===== config.mk =====
export PLATFORM = asap7
export DESIGN_NAME = pipe_stage_buf
export DESIGN_NICKNAME = d
export VERILOG_FILES = /design/src/rtl/pipe_stage_buf.sv
export SDC_FILE = /design/constraint.sdc
export NUM_CORES = 1
export LEC_CHECK = 0
export BUFFER_PORTS_ARGS = -buffer_cell BUFx2_ASAP7_75t_R
export CAP_MARGIN = 20
export CORE_MARGIN = 0.75
export CORE_UTILIZATION = 58
export CORNER = TC
export CTS_BUF_LIST = BUFx8_ASAP7_75t_R
export DETAILED_ROUTE_END_ITERATION = 7
export PLACE_DENSITY = 0.84
export SKIP_CTS_REPAIR_TIMING = 1
export SYNTH_ARGS = -nofsm -noshare
export SYNTH_HDL_FRONTEND = slang
export SYNTH_SLANG_ARGS = --single-unit

===== constraint.sdc =====
# times in ps, capacitances in fF
create_clock -name clk -period 300 [get_ports clk]
set_input_delay 30 -clock clk [delete_from_list [all_inputs] [get_ports clk]]
set_output_delay 30 -clock clk [all_outputs]
set_load 1 [all_outputs]

===== src/rtl/pipe_stage_buf.sv =====
// Elastic pipeline stage register: valid/ready handshake with a 2-entry skid buffer,
// synchronous flush into bubbles, and a saturating downstream-stall counter.
module pipe_stage_buf #(
    parameter int CTRL_W     = 8,
    parameter int DATA_W     = 128,
    parameter bit CLEAR_DATA = 1'b1,
    parameter int CNT_W      = 16
) (
    input  logic              clk,
    input  logic              reset,
    input  logic              flush,
    input  logic              in_valid,
    output logic              in_ready,
    input  logic [CTRL_W-1:0] in_ctrl,
    input  logic [DATA_W-1:0] in_data,
    output logic              out_valid,
    input  logic              out_ready,
    output logic [CTRL_W-1:0] out_ctrl,
    output logic [DATA_W-1:0] out_data,
    output logic [1:0]        occupancy,
    output logic [CNT_W-1:0]  stall_cnt
);

    // Handshake: an entry moves on a port only in a cycle where valid and ready are
    // both high at the rising edge; valid never waits on ready, and in_ready is a pure
    // function of the state register, so out_ready has no combinational path upstream.
    typedef enum logic [1:0] {
        ST_EMPTY = 2'd0,
        ST_ONE   = 2'd1,
        ST_TWO   = 2'd2
    } state_t;

    state_t            r_state;
    state_t            w_state_nxt;
    logic [CTRL_W-1:0] r_main_ctrl;
    logic [DATA_W-1:0] r_main_data;
    logic [CTRL_W-1:0] r_skid_ctrl;
    logic [DATA_W-1:0] r_skid_data;
    logic [CNT_W-1:0]  r_stall_cnt;

    logic w_in_fire;
    logic w_out_fire;
    logic w_load_main_in;
    logic w_load_main_skid;
    logic w_load_skid;
    logic w_clear_skid;

    assign out_valid  = (r_state != ST_EMPTY);
    assign in_ready   = (r_state != ST_TWO);
    assign w_in_fire  = in_valid & in_ready;
    assign w_out_fire = out_valid & out_ready;

    assign out_ctrl   = r_main_ctrl;
    assign out_data   = r_main_data;
    assign occupancy  = r_state;
    assign stall_cnt  = r_stall_cnt;

    always_ff @(posedge clk or negedge reset) begin
        if (!reset) begin
            r_state <= ST_EMPTY;
        end else begin
            r_state <= w_state_nxt;
        end
    end

    always_comb begin
        w_state_nxt      = r_state;
        w_load_main_in   = 1'b0;
        w_load_main_skid = 1'b0;
        w_load_skid      = 1'b0;
        w_clear_skid     = 1'b0;
        if (flush) begin
            // Anything accepted this cycle is squashed along with the held entries.
            w_state_nxt = ST_EMPTY;
        end else begin
            case (r_state)
                ST_EMPTY: begin
                    if (w_in_fire) begin
                        w_state_nxt    = ST_ONE;
                        w_load_main_in = 1'b1;
                    end
                end
                ST_ONE: begin
                    case ({w_in_fire, w_out_fire})
                        2'b11: begin
                            w_load_main_in = 1'b1;
                        end
                        2'b10: begin
                            w_state_nxt = ST_TWO;
                            w_load_skid = 1'b1;
                        end
                        2'b01: begin
                            w_state_nxt = ST_EMPTY;
                        end
                        default: begin
                            w_state_nxt = ST_ONE;
                        end
                    endcase
                end
                ST_TWO: begin
                    if (w_out_fire) begin
                        w_state_nxt      = ST_ONE;
                        w_load_main_skid = 1'b1;
                        w_clear_skid     = 1'b1;
                    end
                end
                default: begin
                    w_state_nxt = ST_EMPTY;
                end
            endcase
        end
    end

    always_ff @(posedge clk or negedge reset) begin
        if (!reset) begin
            r_main_ctrl <= '0;
            r_main_data <= '0;
            r_skid_ctrl <= '0;
            r_skid_data <= '0;
        end else if (flush) begin
            r_main_ctrl <= '0;
            r_skid_ctrl <= '0;
            if (CLEAR_DATA) begin
                r_main_data <= '0;
                r_skid_data <= '0;
            end
        end else begin
            if (w_load_main_in) begin
                r_main_ctrl <= in_ctrl;
                r_main_data <= in_data;
            end else if (w_load_main_skid) begin
                r_main_ctrl <= r_skid_ctrl;
                r_main_data <= r_skid_data;
            end
            if (w_load_skid) begin
                r_skid_ctrl <= in_ctrl;
                r_skid_data <= in_data;
            end else if (w_clear_skid) begin
                r_skid_ctrl <= '0;
                r_skid_data <= '0;
            end
        end
    end

    // Counts flush cycles too; only reset clears it.
    always_ff @(posedge clk or negedge reset) begin
        if (!reset) begin
            r_stall_cnt <= '0;
        end else if (out_valid && !out_ready && (r_stall_cnt != {CNT_W{1'b1}})) begin
            r_stall_cnt <= r_stall_cnt + CNT_W'(1);
        end
    end

endmodule


==> impl_results.md, run 1 <==
- Initial drt markers: 516
- Number of max-cap violations: 0
- Clock transition at the registers of the reported paths: 16 ps
- Final min period: 440 ps
- Starting density of the core: 58.4%
- Compound-gate portion of the synthesized area: 18.9%
- Layout Skew: 4.54 ps
- Sink Count: 290
- GP Congestion: 0.575
- Ports: between 200 and 300
- Post-synth cell types: 33
- Worst path max stage delay: 83 ps
- CTS buffer count: 35
- Critical path data arrival time: 498 ps
- Die Y-Extent: 19.9 µm
- Top_reg_cell synth: DFFASRHQNx1
- Pwr Density: between 8000 and 9000 nW/µm²
- Critical-path top delay cell: AO22x2
- Final WS setup: -140 ps
- Post-Synthesis Cells: 1289
- Worst Path Max Fanout: 136
- Slew Viols, Final: between 90 and 100
- Reg2reg setup slack: -140 ps
- Maximum number of pins on one net before global-route repair: roughly 140
- Mean Syn Cell Area: between 0.15 and 0.2 µm²
- Setup violators final: 172
- Final-report hold violation count: 0
- Inserted Diodes: 0
- Async SR Flop Fraction: 100%
- Finished Cell Area: 264 µm²
- Largest family of logic cells by synthesized area: compound AO/OA/AOI/OAI gates
- Setup crit end: r_skid_ctrl[4]$_DFFE_PN0P_
- Root buffer selected by CTS: BUFx8
- Commonest cells post-synth: INVx1 (292), DFFASRHQNx1 (290), NAND2x1 (140)
- Leak: 0.188 µW
- Yosys reg bits: 290
- WP data required: about 360 ps
- DR vias/cell: between 6 and 7
- Worst-Margin Slew: about 500 ps
- FF-to-FF Start: occupancy[0]$_DFFE_PN0P_
- XOR/XNOR Fraction of Synth Area: less than 1%
- Top-area cell type share of the netlist area: 55.7%
- Failing checks: max-slew violations, negative setup slack
- # H-tree levels: 2
- Hold Crit Class: primary input to register
- Rel. slew slack: -56.6%
- Crit start category: register
- RR Endpoint: r_skid_ctrl[4]$_DFFE_PN0P_
- Post-synth top area cell: DFFASRHQNx1
- Port bufs: 296
- Global route total overflow: 0
- Crit-path cells: INVx2, AND4x2, BUFx24, AO22x2
- Antenna viol nets, final: 0
- Share of cells above drive strength 1: a little over two fifths
- Clk buf depth: 3
- Critical path origin: occupancy[0]$_DFFE_PN0P_
- Nets: 2285
- Post-Route WL: slightly below 5000 µm
- CTS tree: built
- Die width: between 15 and 20 µm
- Die Area: 398 µm²
- Vias in the first global route: about 13000
- Critical path endpoint category: register
- Total number of vias: about 16000
- Residual DRC count: 0
- Simple logic cell fraction of the synthesized area: 14.0%
- Area growth syn-to-layout: 33.8%
- Max Fclk: 2270 MHz
- Final setup TNS: -11944 ps
- Worst Reg2Reg Path Length in Cells: 4
- Sequential share of the synthesized area: between 50% and 60%
- CORE AREA: 338 µm²
- Cell types occupying the most area after synthesis: DFFASRHQNx1 (56%), INVx1 (6.5%), AO22x1 (6.4%), NAND2x1 (6.2%), OR2x2 (6.0%)
- Most frequent cell after synthesis: INVx1
- Num rows: between 60 and 70
- Adder-Cell Fraction of Synth Area: 0%
- Crit Path Category: register to register
- Clock Latency Late Sink: 79 ps
- GRT Total Usage: 12.7%
- Routed len/inst: 2.11 µm
- Global-route wire length before repair: about 6600 µm
- Pre-antenna DRT Iters: 6
- Synth warn: 1
- Status: finished, violations left
- Unrepaired setup endpoints after global routing: true
- HPWL after DPL: 2780 µm
- Post-Syn Area: approximately 200 µm²
- Placed inst area: 233 µm²
- Maximum vdd drop: 0.00384 V
- Final worst path period share: 147%
-- how the worst min path moves through the flow --
stage                     depth (start not counted)  slack, ps    startpoint                      endpoint
final                                             4          6  in_data[116]  r_skid_data[116]$_DFFE_PN0P_
after global routing                              4          4   in_data[24]   r_skid_data[24]$_DFFE_PN0P_
after CTS                                         1        -38         reset      out_data[69]$_DFFE_PN0P_
after detailed placement                          1         49         reset      out_data[69]$_DFFE_PN0P_
after global placement                            1         50         reset      out_data[70]$_DFFE_PN0P_
after floorplan                                   0          9         reset      occupancy[0]$_DFFE_PN0P_
-- per-layer routing --
metal | GRT usage, % | wire [µm] | vias to the layer above
M7 | 0 | 0 | -
M6 | 0 | 0 | 0
M5 | 3.05 | 181 | 0
M4 | 4.13 | 800 | 223
M3 | 25.6 | 2510 | 1644
M2 | 29.9 | 1380 | 8494
M1 | - | - | 5663
-- cell type report --
cell class              count  area, µm²
repair buffers            621       49.4
fillers                  1317       73.9
well taps                 136       3.97
inverters                 294       12.9
clock buffers              49       8.57
tie cells                 290       12.7
flip-flops and latches    290        110
multi-input cells         612       66.3
clock inverters             9      0.394
-- power breakdown --
group	switching, µW	total (µW)	internal [µW]
clock	397	952	555
combinational	277	541	264
sequential	54.9	864	809
total	730	2360	1630
-- kinds of logic (layout without fill, tap and decap cells) --
logic type      count (synthesis)  count (layout)
other cells                     1             290
xor+xnor                        9               9
compound gates                293             293
buf+inv                       386             973
flops                         290             290
simple gates                  310             310
-- through the flow --
step | total power (µW) | setup slack, ps | cells | util [%] | hold WS, ps
global route | 2430 | -16.0 | 2301 | 78.1 | 3.59
global placement | 1330 | 11.2 | 1958 | 69.0 | 49.6
finish | 2360 | -140 | 2301 | 78.1 | 5.78
detailed placement | 1340 | 3.20 | 1958 | 69.0 | 49.1
floorplan | 1170 | 21.3 | 1578 | - | 8.84
CTS | 2270 | 1.94 | 2016 | 71.7 | -38.1
-- placed cells by master, fill, tap and decap left out, types with 3 or more instances in the layout --
cell / instances
XNOR2x2: 9
BUFx2: 571
BUFx8: 51
BUFx6f: 13
AO22x2: 40
OA211x2: 3
AND2x2: 5
AOI21x1: 5
NOR3x1: 3
DFFASRHQNx1: 290
BUFx3: 22
OA21x2: 6
OR2x2: 136
NAND2x1: 140
AO32x1: 96
OR4x1: 5
OR3x1: 8
INVx1: 301
TIEHIx1: 290
AO32x2: 40
AO22x1: 96
AND4x1: 3
AO21x1: 4
BUFx24: 4
NOR2x1: 4
-- state kept, by name, summed over array words and instances, names as in the netlist --
register	count
out_ctrl	8
out_data	128
occupancy	2
r_skid_data	128
r_skid_ctrl	8
stall_cnt	16
-- critical path, delay by kind of cell, from the launching register on --
kind,cells,cell delay (ps)
AO/OA/AOI/OAI,1,83
flip-flops,1,80
buffers and inverters,2,53
AND/OR/NAND/NOR,1,44
No activity file was read; power rests on OpenSTA's default activity.
==> run 2, diff against run 1 <==
--- a/config.mk
+++ b/config.mk
@@ -7,2 +7,3 @@
 export LEC_CHECK = 0
+export ABC_AREA = 1
 export BUFFER_PORTS_ARGS = -buffer_cell BUFx2_ASAP7_75t_R
@@ -10,3 +11,3 @@
 export CORE_MARGIN = 0.75
-export CORE_UTILIZATION = 58
+export CORE_UTILIZATION = 59
 export CORNER = TC
@@ -15,2 +16,3 @@
 export PLACE_DENSITY = 0.84
+export RECOVER_POWER = 25
 export SKIP_CTS_REPAIR_TIMING = 1
--- a/constraint.sdc
+++ b/constraint.sdc
@@ -4,2 +4,2 @@
 set_output_delay 30 -clock clk [all_outputs]
-set_load 1 [all_outputs]
+set_load 5 [all_outputs]
==> impl_results.md, run 2 <==
- Core Util, Final: 81.2% (+3.1 points)
- Nets: 2723 (+19%)
- Maximum vdd drop: 0.00398 V (+3.7%)
- Pwr Density: 9620 nW/µm² (+7.8%)
- Clock Latency Late Sink: 83 ps (+4 ps)
- Clk buf depth: 3 (unchanged)
- Crit-path cells: BUFx3, INVx4, NAND2x2, NAND2x1, NOR2x1, NAND2x2, NAND2x2, BUFx12f, BUFx4f, OAI21x1
- Sequential share of the synthesized area: 47.8% (-7.8 points)
- Most common cell after layout, fill and taps aside: BUFx2
- Critical path endpoint category: register
- Rel. slew slack: 15.0% (+72 points)
- Starting density of the core: 60.0% (+1.6 points)
- Critical path data arrival time: 366 ps (-132 ps)
- Final worst path period share: 102% (-45 points)
- Slew Viols, Final: 0 (-100%)
- Final Total Pwr: 3000 µW (+27%)
- GP Congestion: 0.575 (-0.14%)
- Status: finished, violations left
- Area growth syn-to-layout: 35.4%
- Worst Hold Endpoint: out_data[5]$_DFFE_PN0P_
- Total number of vias: 18600 (+16%)
- Setup violators final: 91 (-47%)
- Mean Syn Cell Area: 0.141 µm² (-7.7%)
- Hold path start: in_data[5]
- CORE AREA: 383 µm² (+13%)
- Critical-path top delay cell: DFFASRHQNx1
- Post-Route WL: 5890 µm (+21%)
- Die Area: 451 µm² (+13%)
- Number of max-cap violations: 0 (unchanged)
- CTS tree: built
- Top-area cell type share of the netlist area: 47.8% (-7.8 points)
- Async SR Flop Fraction: 100% (unchanged)
- Dpl ws: -8.80 ps (-12.0 ps)
- Synth warn: 1 (unchanged)
- Compound-gate portion of the synthesized area: 14.9% (-4.0 points)
- Global route total overflow: 0 (unchanged)
- Global-route wire length before repair: 7910 µm (+20%)
- Crit start category: register
- Worst-Margin Slew: 272 ps (-229 ps)
- Simple logic cell fraction of the synthesized area: 29.6% (+16 points)
- Post-synth top area cell: DFFASRHQNx1
- Final min period: 305 ps (-135 ps)
- Antenna viol nets, final: 0 (unchanged)
- Worst Reg2Reg Path Length in Cells: 10 (+6)
- Final-report hold violation count: 0 (unchanged)
- Commonest cells post-synth: NAND2x1 (303), NOR2x1 (303), DFFASRHQNx1 (290)
- Share of cells above drive strength 1: 32.3% (-9.9 points)
- Residual DRC count: 0 (unchanged)
- Routed len/inst: 2.14 µm (+1.4%)
- Cell repeated most along the worst path: NAND2x2
- Die width: 21.2 µm (+6.4%)
- GR Layer Usage M3: 27.2% (+1.6 points)
- Initial drt markers: 440 (-15%)
- Failing checks: negative setup slack
- Ports: 297 (unchanged)
- M2 GRT Util: 30.7% (+0.84 points)
- GRT M4 Usage: 4.55% (+0.42 points)
- Inserted Diodes: 0 (unchanged)
- Unrepaired setup endpoints after global routing: true
- Post-Syn Area: 230 µm² (+16%)
- Vias in the first global route: 15500 (+16%)
- Layout Skew: 4.86 ps (+0.315 ps)
- RR Endpoint: r_skid_data[19]$_DFFE_PN0P_
- Root buffer selected by CTS: BUFx8
- DR vias/cell: 6.78 (-2.7%)
- Die Y-Extent: 21.2 µm (+6.4%)
- Num rows: 72 (+5.9%)
- Maximum number of pins on one net before global-route repair: 62 (-55%)
- Hold Crit Class: primary input to register
- Pre-antenna DRT Iters: 4 (-2)
- XOR/XNOR Fraction of Synth Area: 0.489% (-0.24 points)
- HPWL after DPL: 3650 µm (+31%)
- Sink Count: 290 (unchanged)
- Clock transition at the registers of the reported paths: 16 ps (about the same)
- Top_reg_cell synth: DFFASRHQNx1
- FF-to-FF Start: occupancy[1]$_DFFE_PN0P_
- Post-Synthesis Cells: 1626 (+26%)
- # H-tree levels: 2 (unchanged)
- Worst Path Max Fanout: 7 (-95%)
- Adder-Cell Fraction of Synth Area: 0% (unchanged)
- Post-synth cell types: 25 (-24%)
- WP data required: 361 ps (+3 ps)
- Final WS setup: -5.37 ps (+135 ps)
- Final setup TNS: -215 ps (+11729 ps)
- Global routing's busiest layer: M2
- Cell types occupying the most area after synthesis: DFFASRHQNx1 (48%), OAI21x1 (14%), NAND2x1 (12%), NOR2x1 (12%), AND3x1 (5.2%)
- Leak: 0.248 µW (+32%)
- Worst path max stage delay: 74 ps (-9 ps)
- Largest family of logic cells by synthesized area: simple AND/OR/NAND/NOR gates
- Crit Path Category: register to register
- Commonest non-fill, non-tap cells in the layout: BUFx2 (617), NOR2x1 (301), DFFASRHQNx1 (290), TIEHIx1 (290), OAI21x1 (277)
- Yosys reg bits: 290 (unchanged)
- Max Fclk: 3270 MHz (+44%)
- Port bufs: 296 (unchanged)
- GRT Total Usage: 13.4% (+0.70 points)
- Reg2reg setup slack: -5 ps (+135 ps)
- CTS buffer count: 37 (+5.7%)
- Hold Path Depth: 5 (+1)
==> run 2: cell count changes after synthesis, moves of 134 or more <==
| cell | delta |
|---|---|
| AND3x1 | +135 |
| NOR2x1 | +299 |
| NAND2x1 | +163 |
| OR2x2 | -135 |
| INVx1 | -134 |
| OAI21x1 | +277 |
==> run 2: worst max path at each step <==
stage,startpoint,end,cells after the start
floorplan,occupancy[1]$_DFFE_PN0P_,r_skid_ctrl[0]$_DFFE_PN0P_,9
global placement,occupancy[1]$_DFFE_PN0P_,r_skid_data[59]$_DFFE_PN0P_,9
detailed placement,occupancy[1]$_DFFE_PN0P_,r_skid_data[29]$_DFFE_PN0P_,9
CTS,occupancy[1]$_DFFE_PN0P_,r_skid_data[30]$_DFFE_PN0P_,9
global route,occupancy[1]$_DFFE_PN0P_,r_skid_data[19]$_DFFE_PN0P_,10
finish,occupancy[1]$_DFFE_PN0P_,r_skid_data[19]$_DFFE_PN0P_,10
==> run 2: through the flow <==
stage                     std cells  cell area [µm²]  hold slack (ps)
after floorplan                1915              244             8.84
after global placement         2347              271             46.8
after detailed placement       2347              271             48.1
after CTS                      2410              280            -43.3
after global routing           2750              311           -0.158
final                          2750              311             3.04
==> run 2: area by class of cell <==
cell class	count	area, µm²
clock buffer	47	8.22
clock inverter	16	0.773
fill	1507	71.9
inverter	162	7.39
multi-input combinational	1070	106
sequential	290	110
tap	144	4.20
tie	290	12.7
timing repair buffer	728	61.9
timing repair inverter	3	0.554
==> run 2: kinds of logic after synthesis <==
| family | after synthesis |
|---|---|
| other cells | 1 |
| compound gates | 296 |
| simple gates | 766 |
| flops | 290 |
| buf+inv | 266 |
| xor+xnor | 7 |
==> run 2: report_power, final <==
| part | leakage (µW) | total, µW | switching (µW) | internal (µW) |
|---|---|---|---|---|
| combinational | 0.193 | 1080 | 675 | 406 |
| clock | 0.0118 | 961 | 422 | 538 |
| sequential | 0.0427 | 953 | 76.0 | 877 |
==> run 2: per-layer routing <==
layer  wire length, µm  share of wire, %
M7                   0                 0
M3                3120                53
M2                1730                29
M6                   0                 0
M4                 853                14
M5                 196               3.3
==> run 2: critical path: cells and delay by family, from the launching register on <==
| family | cells | cell delay [ps] |
|---|---|---|
| AND/OR/NAND/NOR | 5 | 96 |
| buffers and inverters | 4 | 93 |
| flip-flops | 1 | 74 |
| AO/OA/AOI/OAI | 1 | 14 |
==> run 3, diff against run 2 <==
ABC_AREA = not set   (was 1)
CORE_UTILIZATION = 58   (was 59)
==> impl_results.md, run 3 (synthesized netlist as in run 1, its figures left out) <==
- Commonest non-fill, non-tap cells in the layout: BUFx2 (578), INVx1 (301), DFFASRHQNx1 (290), TIEHIx1 (290), NAND2x1 (140)
- Combinational share of power: 25.9% (-10 points)
- CTS buffer count: 35 (-5.4%)
- Worst path max stage delay: 80 ps (+6 ps)
- Status: finished, violations left
- Layout Skew: 4.77 ps (-0.0854 ps)
- Crit start category: register
- Worst Path Max Fanout: 136 (+129)
- Vias in the first global route: 13300 (-14%)
- Final min period: 428 ps (+123 ps)
- Clk network pwr share: 38.9% (+6.8 points)
- Rel. slew slack: -47.4% (-62 points)
- Unrepaired setup endpoints after global routing: true
- Worst Reg2Reg Path Length in Cells: 4 (-6)
- Crit-path cells: INVx2, AND4x2, BUFx24, AO22x2
- RR Endpoint: r_skid_ctrl[4]$_DFFE_PN0P_
- Ports: 297 (unchanged)
- Most common cell after layout, fill and taps aside: BUFx2
- Share of cells above drive strength 1: 42.2% (+9.9 points)
- GRT Total Usage: 12.7% (-0.70 points)
- Max Fclk: 2330 MHz (-29%)
- CORE AREA: 338 µm² (-12%)
- Maximum vdd drop: 0.00406 V (+1.9%)
- Final-report hold violation count: 0 (unchanged)
- Hold path start: in_data[116]
- Nets: 2285 (-16%)
- Number of max-cap violations: 0 (unchanged)
- Sink Count: 290 (unchanged)
- Cell-internal power: 1630 µW (-11%)
- Hold Crit Class: primary input to register
- Inserted Diodes: 0 (unchanged)
- # H-tree levels: 2 (unchanged)
- Maximum number of pins on one net before global-route repair: 137 (+120%)
- Slew Viols, Final: 89 (+89)
- DR vias/cell: 6.94 (+2.4%)
- Sequential Power Share: 35.2% (+3.4 points)
- WP data required: 358 ps (-3 ps)
- Failing checks: max-slew violations, negative setup slack
- Clock Latency Late Sink: 79 ps (-4 ps)
- Clock transition at the registers of the reported paths: 16 ps (about the same)
- Pre-antenna DRT Iters: 4 (unchanged)
- CTS tree: built
- Final WS setup: -128 ps (-123 ps)
- HPWL after DPL: 2780 µm (-24%)
- Initial drt markers: 486 (+10%)
- Die Y-Extent: 19.9 µm (-6.1%)
- Die width: 19.9 µm (-6.1%)
- Die Area: 398 µm² (-12%)
- Finished Cell Area: 264 µm² (-15%)
- Crit Path Category: register to register
- FF-to-FF Start: occupancy[0]$_DFFE_PN0P_
- Global-route wire length before repair: 6590 µm (-17%)
- Sw Share: 33.6% (-5.5 points)
- Critical path endpoint category: register
- Pwr Density: 9310 nW/µm² (-3.3%)
- Area growth syn-to-layout: 33.5%
- Clk buf depth: 3 (unchanged)
- Starting density of the core: 58.4% (-1.6 points)
- Hold Path Depth: 4 (-1)
- Psw: 825 µW (-30%)
- Critical-path top delay cell: AO22x2
- Setup violators final: 158 (+74%)
- Antenna viol nets, final: 0 (unchanged)
- Residual DRC count: 0 (unchanged)
- Critical path data arrival time: 486 ps (+120 ps)
- Routed len/inst: 2.11 µm (-1.4%)
- Leak: 0.187 µW (-25%)
- Reg2reg setup slack: -128 ps (-123 ps)
- Final Total Pwr: 2450 µW (-18%)
- Root buffer selected by CTS: BUFx8
- Worst Hold Endpoint: r_skid_data[116]$_DFFE_PN0P_
- Num rows: 68 (-5.6%)
- Total number of vias: 16000 (-14%)
- Worst Hold Slack: 5.72 ps (+2.68 ps)
- Placed inst area: 233 µm² (-14%)
- Global route total overflow: 0 (unchanged)
- Port bufs: 296 (unchanged)
- # fillers: 1322 (-12%)
- Post-Route WL: 4860 µm (-18%)
- Final worst path period share: 143% (+41 points)
- GP Congestion: 0.575 (+0.14%)
- Worst-Margin Slew: 472 ps (+200 ps)
## run 3: final cells by class
class                      count  area [µm²]  share of cell area [%]
sequential                   290         110                    41.7
tie                          290        12.7                    4.81
tap                          136        3.97                    1.50
timing repair buffer         621        48.8                    18.5
clock inverter                 9       0.394                   0.149
multi-input combinational    612        66.3                    25.2
inverter                     294        12.9                    4.90
clock buffer                  49        8.57                    3.25
## run 3: routing by layer
metal / GRT usage [%] / up-vias / wire length (µm)
M7: 0 / - / 0
M6: 0 / 0 / 0
M5: 3.05 / 0 / 182
M4: 4.13 / 221 / 808
M3: 25.6 / 1632 / 2500
M2: 29.9 / 8444 / 1370
M1: - / 5663 / -
## run 3: how the worst max path moves through the flow
stage | from | endpoint | slack, ps | cells past startpoint
final | occupancy[0]$_DFFE_PN0P_ | r_skid_ctrl[4]$_DFFE_PN0P_ | -128 | 4
after global routing | occupancy[0]$_DFFE_PN0P_ | r_skid_data[47]$_DFFE_PN0P_ | -16 | 4
after CTS | occupancy[1]$_DFFE_PN0P_ | out_data[48]$_DFFE_PN0P_ | 2 | 6
after detailed placement | occupancy[1]$_DFFE_PN0P_ | out_data[5]$_DFFE_PN0P_ | 3 | 7
after global placement | occupancy[1]$_DFFE_PN0P_ | out_ctrl[3]$_DFFE_PN0P_ | 11 | 7
after floorplan | occupancy[1]$_DFFE_PN0P_ | out_data[48]$_DFFE_PN0P_ | 21 | 7
## run 3: power by group through the flow
stage	Clock (µW)	Combinational [µW]	Sequential (µW)
6_report	954	635	864
5_1_grt	991	661	868
2_1_floorplan	0	396	873
4_1_cts	950	558	863
3_5_place_dp	0	555	880
3_3_place_gp	0	550	879
## run 3: metrics by stage
step / std cells / setup TNS [ps] / utilization [%] / setup WS (ps)
global route: 2301 / -851 / 78.0 / -16.0
floorplan: 1578 / 0 / - / 20.6
CTS: 2016 / 0 / 71.7 / 1.94
global placement: 1958 / 0 / 69.0 / 11.2
finish: 2301 / -10379 / 78.0 / -128
detailed placement: 1958 / 0 / 69.0 / 3.20
## run 3: worst max-delay path, delay by kind of cell (launching register included)
family	cells	cell delay [ps]
DFF	1	80
buffers and inverters	2	53
AOI/OAI and AO/OA	1	80
and+or+nand+nor	1	44
